## config.mk

```make
export PLATFORM = asap7
export DESIGN_NAME = mult_issue_ctrl
export DESIGN_NICKNAME = d
export VERILOG_FILES = /design/src/rtl/mult_pkg.sv /design/src/rtl/mult_operand_fifo.sv /design/src/rtl/mult_issue_ctrl.sv
export SDC_FILE = /design/constraint.sdc
export NUM_CORES = 1
export LEC_CHECK = 0
export BUFFER_PORTS_ARGS = -buffer_cell BUFx2_ASAP7_75t_R
export CORE_AREA = 3 3 18.5 18.7
export CORNER = TC
export DETAILED_ROUTE_END_ITERATION = 12
export DIE_AREA = 0 0 21.5 21.7
export GPL_TIMING_DRIVEN = 1
export HOLD_SLACK_MARGIN = 10.0
export PLACE_DENSITY = 0.66
export SLEW_MARGIN = 15
export SYNTH_ARGS = -nofsm -noshare
export SYNTH_HDL_FRONTEND = slang
export SYNTH_HIERARCHICAL = 1
export SYNTH_MINIMUM_KEEP_SIZE = 0
export SYNTH_SLANG_ARGS = --single-unit
export TNS_END_PERCENT = 1
```

## constraint.sdc

```tcl
# times in ps, capacitances in fF
create_clock -name clk -period 270 [get_ports clk]
set_input_delay 0 -clock clk [delete_from_list [all_inputs] [get_ports clk]]
set_output_delay 0 -clock clk [all_outputs]
set_load 5 [all_outputs]
```

## src/rtl/mult_pkg.sv

```systemverilog
// Shared definitions for the multiplier issue controller: FSM state encoding
// and default parameter constants.
package mult_pkg;

  localparam int DEF_WIDTH   = 8;
  localparam int DEF_DEPTH   = 4;
  localparam int DEF_TIMEOUT = 64;

  typedef enum logic [2:0] {
    ST_IDLE  = 3'd0,
    ST_ISSUE = 3'd1,
    ST_ARM   = 3'd2,
    ST_WAIT  = 3'd3,
    ST_HOLD  = 3'd4
  } mult_state_t;

endpackage

```

## src/rtl/mult_operand_fifo.sv

```systemverilog
// Operand-pair FIFO with wrap-around pointers; each entry holds {A,B}.
// Occupancy and the ready flag are registered so they present clean outputs.
module mult_operand_fifo
  import mult_pkg::*;
#(
  parameter int WIDTH = DEF_WIDTH,
  parameter int DEPTH = DEF_DEPTH
) (
  input  logic                   clk,
  input  logic                   rst,
  input  logic                   push_valid,
  output logic                   push_ready,
  input  logic [2*WIDTH-1:0]     push_data,
  input  logic                   pop,
  output logic [2*WIDTH-1:0]     head_data,
  output logic [$clog2(DEPTH):0] count
);

  localparam int AW = $clog2(DEPTH);
  localparam int CW = AW + 1;

  logic [2*WIDTH-1:0] mem_r [DEPTH];
  logic [AW-1:0]      wr_ptr_r;
  logic [AW-1:0]      rd_ptr_r;
  logic [CW-1:0]      count_r;
  logic [CW-1:0]      count_nxt_s;
  logic               ready_r;
  logic               do_push_s;
  logic               do_pop_s;

  // Qualified push/pop and next occupancy
  always_comb begin
    do_push_s   = push_valid && ready_r;
    do_pop_s    = pop && (count_r != {CW{1'b0}});
    count_nxt_s = count_r;
    if (do_push_s && !do_pop_s) begin
      count_nxt_s = count_r + CW'(1);
    end else if (do_pop_s && !do_push_s) begin
      count_nxt_s = count_r - CW'(1);
    end else begin
      count_nxt_s = count_r;
    end
  end

  // Pointers, occupancy and ready flag
  always_ff @(posedge clk or posedge rst) begin
    if (rst) begin
      wr_ptr_r <= {AW{1'b0}};
      rd_ptr_r <= {AW{1'b0}};
      count_r  <= {CW{1'b0}};
      ready_r  <= 1'b1;
    end else begin
      if (do_push_s) begin
        wr_ptr_r <= wr_ptr_r + AW'(1);
      end
      if (do_pop_s) begin
        rd_ptr_r <= rd_ptr_r + AW'(1);
      end
      count_r <= count_nxt_s;
      ready_r <= (count_nxt_s != CW'(DEPTH));
    end
  end

  // Entry storage; contents only matter once written
  always_ff @(posedge clk) begin
    if (do_push_s) begin
      mem_r[wr_ptr_r] <= push_data;
    end
  end

  assign push_ready = ready_r;
  assign head_data  = mem_r[rd_ptr_r];
  assign count      = count_r;

endmodule

```

## src/rtl/mult_issue_ctrl.sv

```systemverilog
// Issues queued operand pairs to a sequential multiplier one at a time,
// captures each product and holds it until the consumer accepts it.
module mult_issue_ctrl
  import mult_pkg::*;
#(
  parameter int WIDTH   = DEF_WIDTH,
  parameter int DEPTH   = DEF_DEPTH,
  parameter int TIMEOUT = DEF_TIMEOUT
) (
  input  logic                   clk,
  input  logic                   rst,
  input  logic                   in_valid,
  output logic                   in_ready,
  input  logic [WIDTH-1:0]       in_multiplier,
  input  logic [WIDTH-1:0]       in_multiplicand,
  output logic                   mult_start,
  output logic [WIDTH-1:0]       mult_multiplier,
  output logic [WIDTH-1:0]       mult_multiplicand,
  input  logic [2*WIDTH-1:0]     mult_product,
  input  logic                   mult_done,
  output logic                   out_valid,
  input  logic                   out_ready,
  output logic [2*WIDTH-1:0]     out_product,
  output logic [$clog2(DEPTH):0] fill_count,
  output logic                   busy,
  output logic                   timeout_err
);

  localparam int CW = $clog2(DEPTH) + 1;
  localparam int TW = $clog2(TIMEOUT + 1);

  mult_state_t        state_r;
  logic [TW-1:0]      tcnt_r;
  logic               start_r;
  logic [WIDTH-1:0]   opa_r;
  logic [WIDTH-1:0]   opb_r;
  logic               valid_r;
  logic [2*WIDTH-1:0] prod_r;
  logic               busy_r;
  logic               err_r;
  logic [2*WIDTH-1:0] head_s;
  logic               pop_s;

  assign pop_s = (state_r == ST_ISSUE);

  mult_operand_fifo #(
    .WIDTH (WIDTH),
    .DEPTH (DEPTH)
  ) u_fifo (
    .clk        (clk),
    .rst        (rst),
    .push_valid (in_valid),
    .push_ready (in_ready),
    .push_data  ({in_multiplier, in_multiplicand}),
    .pop        (pop_s),
    .head_data  (head_s),
    .count      (fill_count)
  );

  // Issue FSM; operands are latched on entry to ISSUE so they are already
  // presented while the start pulse is high, and the head is popped in ISSUE.
  always_ff @(posedge clk or posedge rst) begin
    if (rst) begin
      state_r <= ST_IDLE;
      tcnt_r  <= {TW{1'b0}};
      start_r <= 1'b0;
      opa_r   <= {WIDTH{1'b0}};
      opb_r   <= {WIDTH{1'b0}};
      valid_r <= 1'b0;
      prod_r  <= {(2*WIDTH){1'b0}};
      busy_r  <= 1'b0;
      err_r   <= 1'b0;
    end else begin
      case (state_r)
        ST_IDLE: begin
          if ((fill_count != {CW{1'b0}}) && !valid_r) begin
            state_r        <= ST_ISSUE;
            start_r        <= 1'b1;
            {opa_r, opb_r} <= head_s;
            busy_r         <= 1'b1;
          end
        end
        ST_ISSUE: begin
          state_r <= ST_ARM;
          start_r <= 1'b0;
        end
        ST_ARM: begin
          state_r <= ST_WAIT;
          tcnt_r  <= {TW{1'b0}};
        end
        // A done level seen in ISSUE/ARM is never looked at; only WAIT samples it
        ST_WAIT: begin
          if (mult_done) begin
            state_r <= ST_HOLD;
            prod_r  <= mult_product;
            valid_r <= 1'b1;
          end else if (tcnt_r == TW'(TIMEOUT - 1)) begin
            state_r <= ST_IDLE;
            tcnt_r  <= TW'(TIMEOUT);
            err_r   <= 1'b1;
            busy_r  <= 1'b0;
          end else begin
            tcnt_r <= tcnt_r + TW'(1);
          end
        end
        ST_HOLD: begin
          if (out_ready) begin
            state_r <= ST_IDLE;
            valid_r <= 1'b0;
            busy_r  <= 1'b0;
          end
        end
        default: begin
          state_r <= ST_IDLE;
          start_r <= 1'b0;
          valid_r <= 1'b0;
          busy_r  <= 1'b0;
        end
      endcase
    end
  end

  assign mult_start        = start_r;
  assign mult_multiplier   = opa_r;
  assign mult_multiplicand = opb_r;
  assign out_valid         = valid_r;
  assign out_product       = prod_r;
  assign busy              = busy_r;
  assign timeout_err       = err_r;

endmodule

```

==> reports/metrics.cfg <==
[global_route]
m4_usage_pct = 1.85
use_m2_pct = 11.2
grt_max_degree = 67
grt.overflow.total = 0
use_m3_pct = 8.06
grt_pass1_vias = 5539
grtUsageTotal_pct = 4.57
grt_pass1_wl_mm = 2.79
busiest_layer = M2

[min_path]
holdPathStages = 6
hold_path_end = u_fifo/mem_r[3][11]
hold_start = in_multiplier[3]
hold_path.class = input pin to flop

[timing]
slew_violations = 0
min_period_over_period_pct = 94.8
fin_tns_setup_ps = 0
fin_skew_ps = 6.17
slew_headroom_pct = 62.5
finalHoldViolCount = 0
fin_crit_ps = 256
tightest_slew_ps = 120
rsz0062_at_grt = no
fmax_mhz = 3910
setup_viol = 0

[critical_path]
cpMaxStageDelayCell = DFFASRHQNx1
r2r-start = state_r[2]
crit_buf_inv = 3
critPathRequiredTime_ps = 333
crit_path_start_kind = flop
cp.arrival_ps = 319
endpoint_kind = flop
r2r-end = out_product[11]
crit_chain = INVx1 -> OR4x1 -> BUFx4f -> NAND2x1 -> OA21x2 -> BUFx2
startpoint = state_r[2]
path_class = flop to flop
ff2ff_path_depth = 6
critPathMaxFanout = 22
cp_top_family = buffers and inverters
cpPeakStageDelay_ps = 64
r2r_slack_ps = 14

[routing]
drtIter0Drc = 104
via_count = 6281
avgRoutedWirePerCell_um = 1.70
drc = 0
drt_pass1_iterations = 4
via_per_inst = 5.94
antenna_left = 0
wl_mm = 1.80

[floorplanning]
io_pins = 77
fp-row-count = 57
core-area_um2 = 238
start_util_pct = 34.7
dieArea_um2 = 467
die_h_um = 21.7
die_w_um = 21.5

[cells_and_area]
area.growth.synth_to_final_pct = 35.1
final_core_util_pct = 46.8
final_cells = 1058
antenna-diode-count = 0
layout-drive-gt1-share_pct = 48.3
finalNetCount = 968

[logic_synthesis]
ys.flop_type = DFFHQNx1
synth_most_common_cell = NAND2x1
ys_types = 33
synth_compound_area_share_pct = 23.3
ys_seq_area_share_pct = 47.5
syn_inst = 613
synthArstFlopShare_pct = 45.8
synthXorXnorAreaFrac_pct = 0.973
synth_comb_area_leader = compound AO/OA/AOI/OAI gates
yosys.area_share.adder_pct = 0
synth_top_cells_by_area = DFFASRHQNx1 25%, DFFHQNx1 23%, OA21x2 11%, NAND2x1 9.7%, AO21x1 7.4%
yosysTopAreaCellShare_pct = 24.8
synth_top_cells_by_count = 91 x NAND2x1, 86 x OA21x2, 84 x INVx1
netlist_area_um2 = 82.4
yosysTopAreaCell = DFFASRHQNx1
ys_ff_latch = 118
synth_warnings = 33
yosys.area_share.simple_pct = 18.7
avgSynthCellArea_um2 = 0.134

[power]
internal-power_uw = 2150
power_frac_seq_pct = 32.9
p_sw_uw = 1190
p_leak_uw = 0.0865
p_total_uw = 3330
pwr-share-clk_pct = 18.2
swShare_pct = 35.6
comb_power_share_pct = 48.9
power_density_mw_per_mm2 = 29900
ir_worst_vdd_v = 0.00814

[clock_tree]
numCtsBuffers = 17
cts-htree-levels = 4
insertion_delay_ps = 83
cts_tree = built
clk_pin_slew_ps = 14
root_buffer = BUFx4
cts.sinks = 118
cts_setup_buffers = 0
clock_path_buffers = 2

[place]
dp_cells = 839
routabilityCongestion = 0.547
dp_hpwl_mm = 1.19
io_buffers = 76

[job]
maxCapViolations = 0

[outcome]
status = complete, no violations

[what timing repair did]
| item | 4_1_cts | 5_1_grt |
|---|---|---|
| hold buffers | 175 | 12 |
| gates resized for setup | 0 | 1 |
| hold endpoints to repair | 151 | 6 |
| endpoints found under the setup margin | 0 | 2 |
[through the flow]
| step | cell area, µm² | hold slack (ps) | setup slack (ps) |
|---|---|---|---|
| after floorplan | 84.8 | -3.82 | 4.56 |
| final | 111 | 12.8 | 13.9 |
| after global placement | 92.2 | 21.7 | 28.7 |
| after detailed placement | 92.2 | 22.8 | 25.5 |
| after CTS | 110 | -11.4 | 11.6 |
| after global routing | 111 | 10.5 | 3.08 |
[registers in the layout (all words and copies together), names as in the netlist]
signal,flops
busy,1
mult_multiplicand,8
mult_multiplier,8
mult_start,1
out_product,16
out_valid,1
state_r,3
tcnt_r,7
timeout_err,1
u_fifo/count,3
u_fifo/mem_r,64
u_fifo/push_ready,1
u_fifo/rd_ptr_r,2
u_fifo/wr_ptr_r,2
[tightest hold or removal path, delay by kind of cell]
| family | cells | cell delay [ps] |
|---|---|---|
| buffers and inverters | 5 | 86 |
| AOI/OAI and AO/OA | 1 | 23 |
[per-layer routing]
metal / wire (µm) / share of wire, % / vias up
M1: - / - / 2569
M2: 778 / 43 / 3378
M3: 802 / 45 / 288
M4: 169 / 9.4 / 46
M5: 48 / 2.7 / 0
M6: 0 / 0 / 0
M7: 0 / 0 / -
[power by group through the flow]
stage | sequential (µW) | combinational (µW) | clock, µW
detailed placement | 1110 | 1520 | 0
global route | 1110 | 1720 | 633
finish | 1100 | 1630 | 607
global placement | 1110 | 1510 | 0
CTS | 1100 | 1630 | 615
floorplan | 1100 | 1330 | 0
[kinds of logic (layout without fill, tap and decap cells)]
logic type,count (synthesis),after routing
AOI/OAI and AO/OA,189,189
xor gates and xnor gates,5,5
DFF,118,118
other,2,54
and+or+nand+nor,171,171
buffers and inverters,128,407
[cell usage in the layout, fill, tap and decap left out, drive strengths merged, types with 2 or more instances in the layout]
master	count
OAI21	6
NAND2	93
OR5	2
AO31	2
AOI21	2
OR4	8
DFFASRHQN	54
NOR2	35
OR2	2
INV	96
TIEHI	54
OA211	20
DFFHQN	64
BUF	311
XNOR2	5
AND3	12
AND5	2
AND2	6
OA21	86
AO21	70
OA31	2
OR3	9
AND4	2
[cell type report]
cell class	instances	area (µm²)
Sequential cell	118	39.1
Tap cell	114	3.32
Clock inverter	6	0.437
Timing Repair Buffer	285	21.5
Clock buffer	26	5.06
Fill cell	1238	126
Inverter	90	4.11
Tie cell	54	2.36
Multi-Input combinational cell	365	35.4
[worst max path at each step]
stage,end,slack (ps),cells after the start
2_1_floorplan,mult_multiplicand[7],5,7
3_3_place_gp,timeout_err,29,4
3_5_place_dp,tcnt_r[6],25,4
4_1_cts,out_product[13],12,6
5_1_grt,out_product[13],3,6
6_report,out_product[11],14,6
No activity file was read; power rests on OpenSTA's default activity.
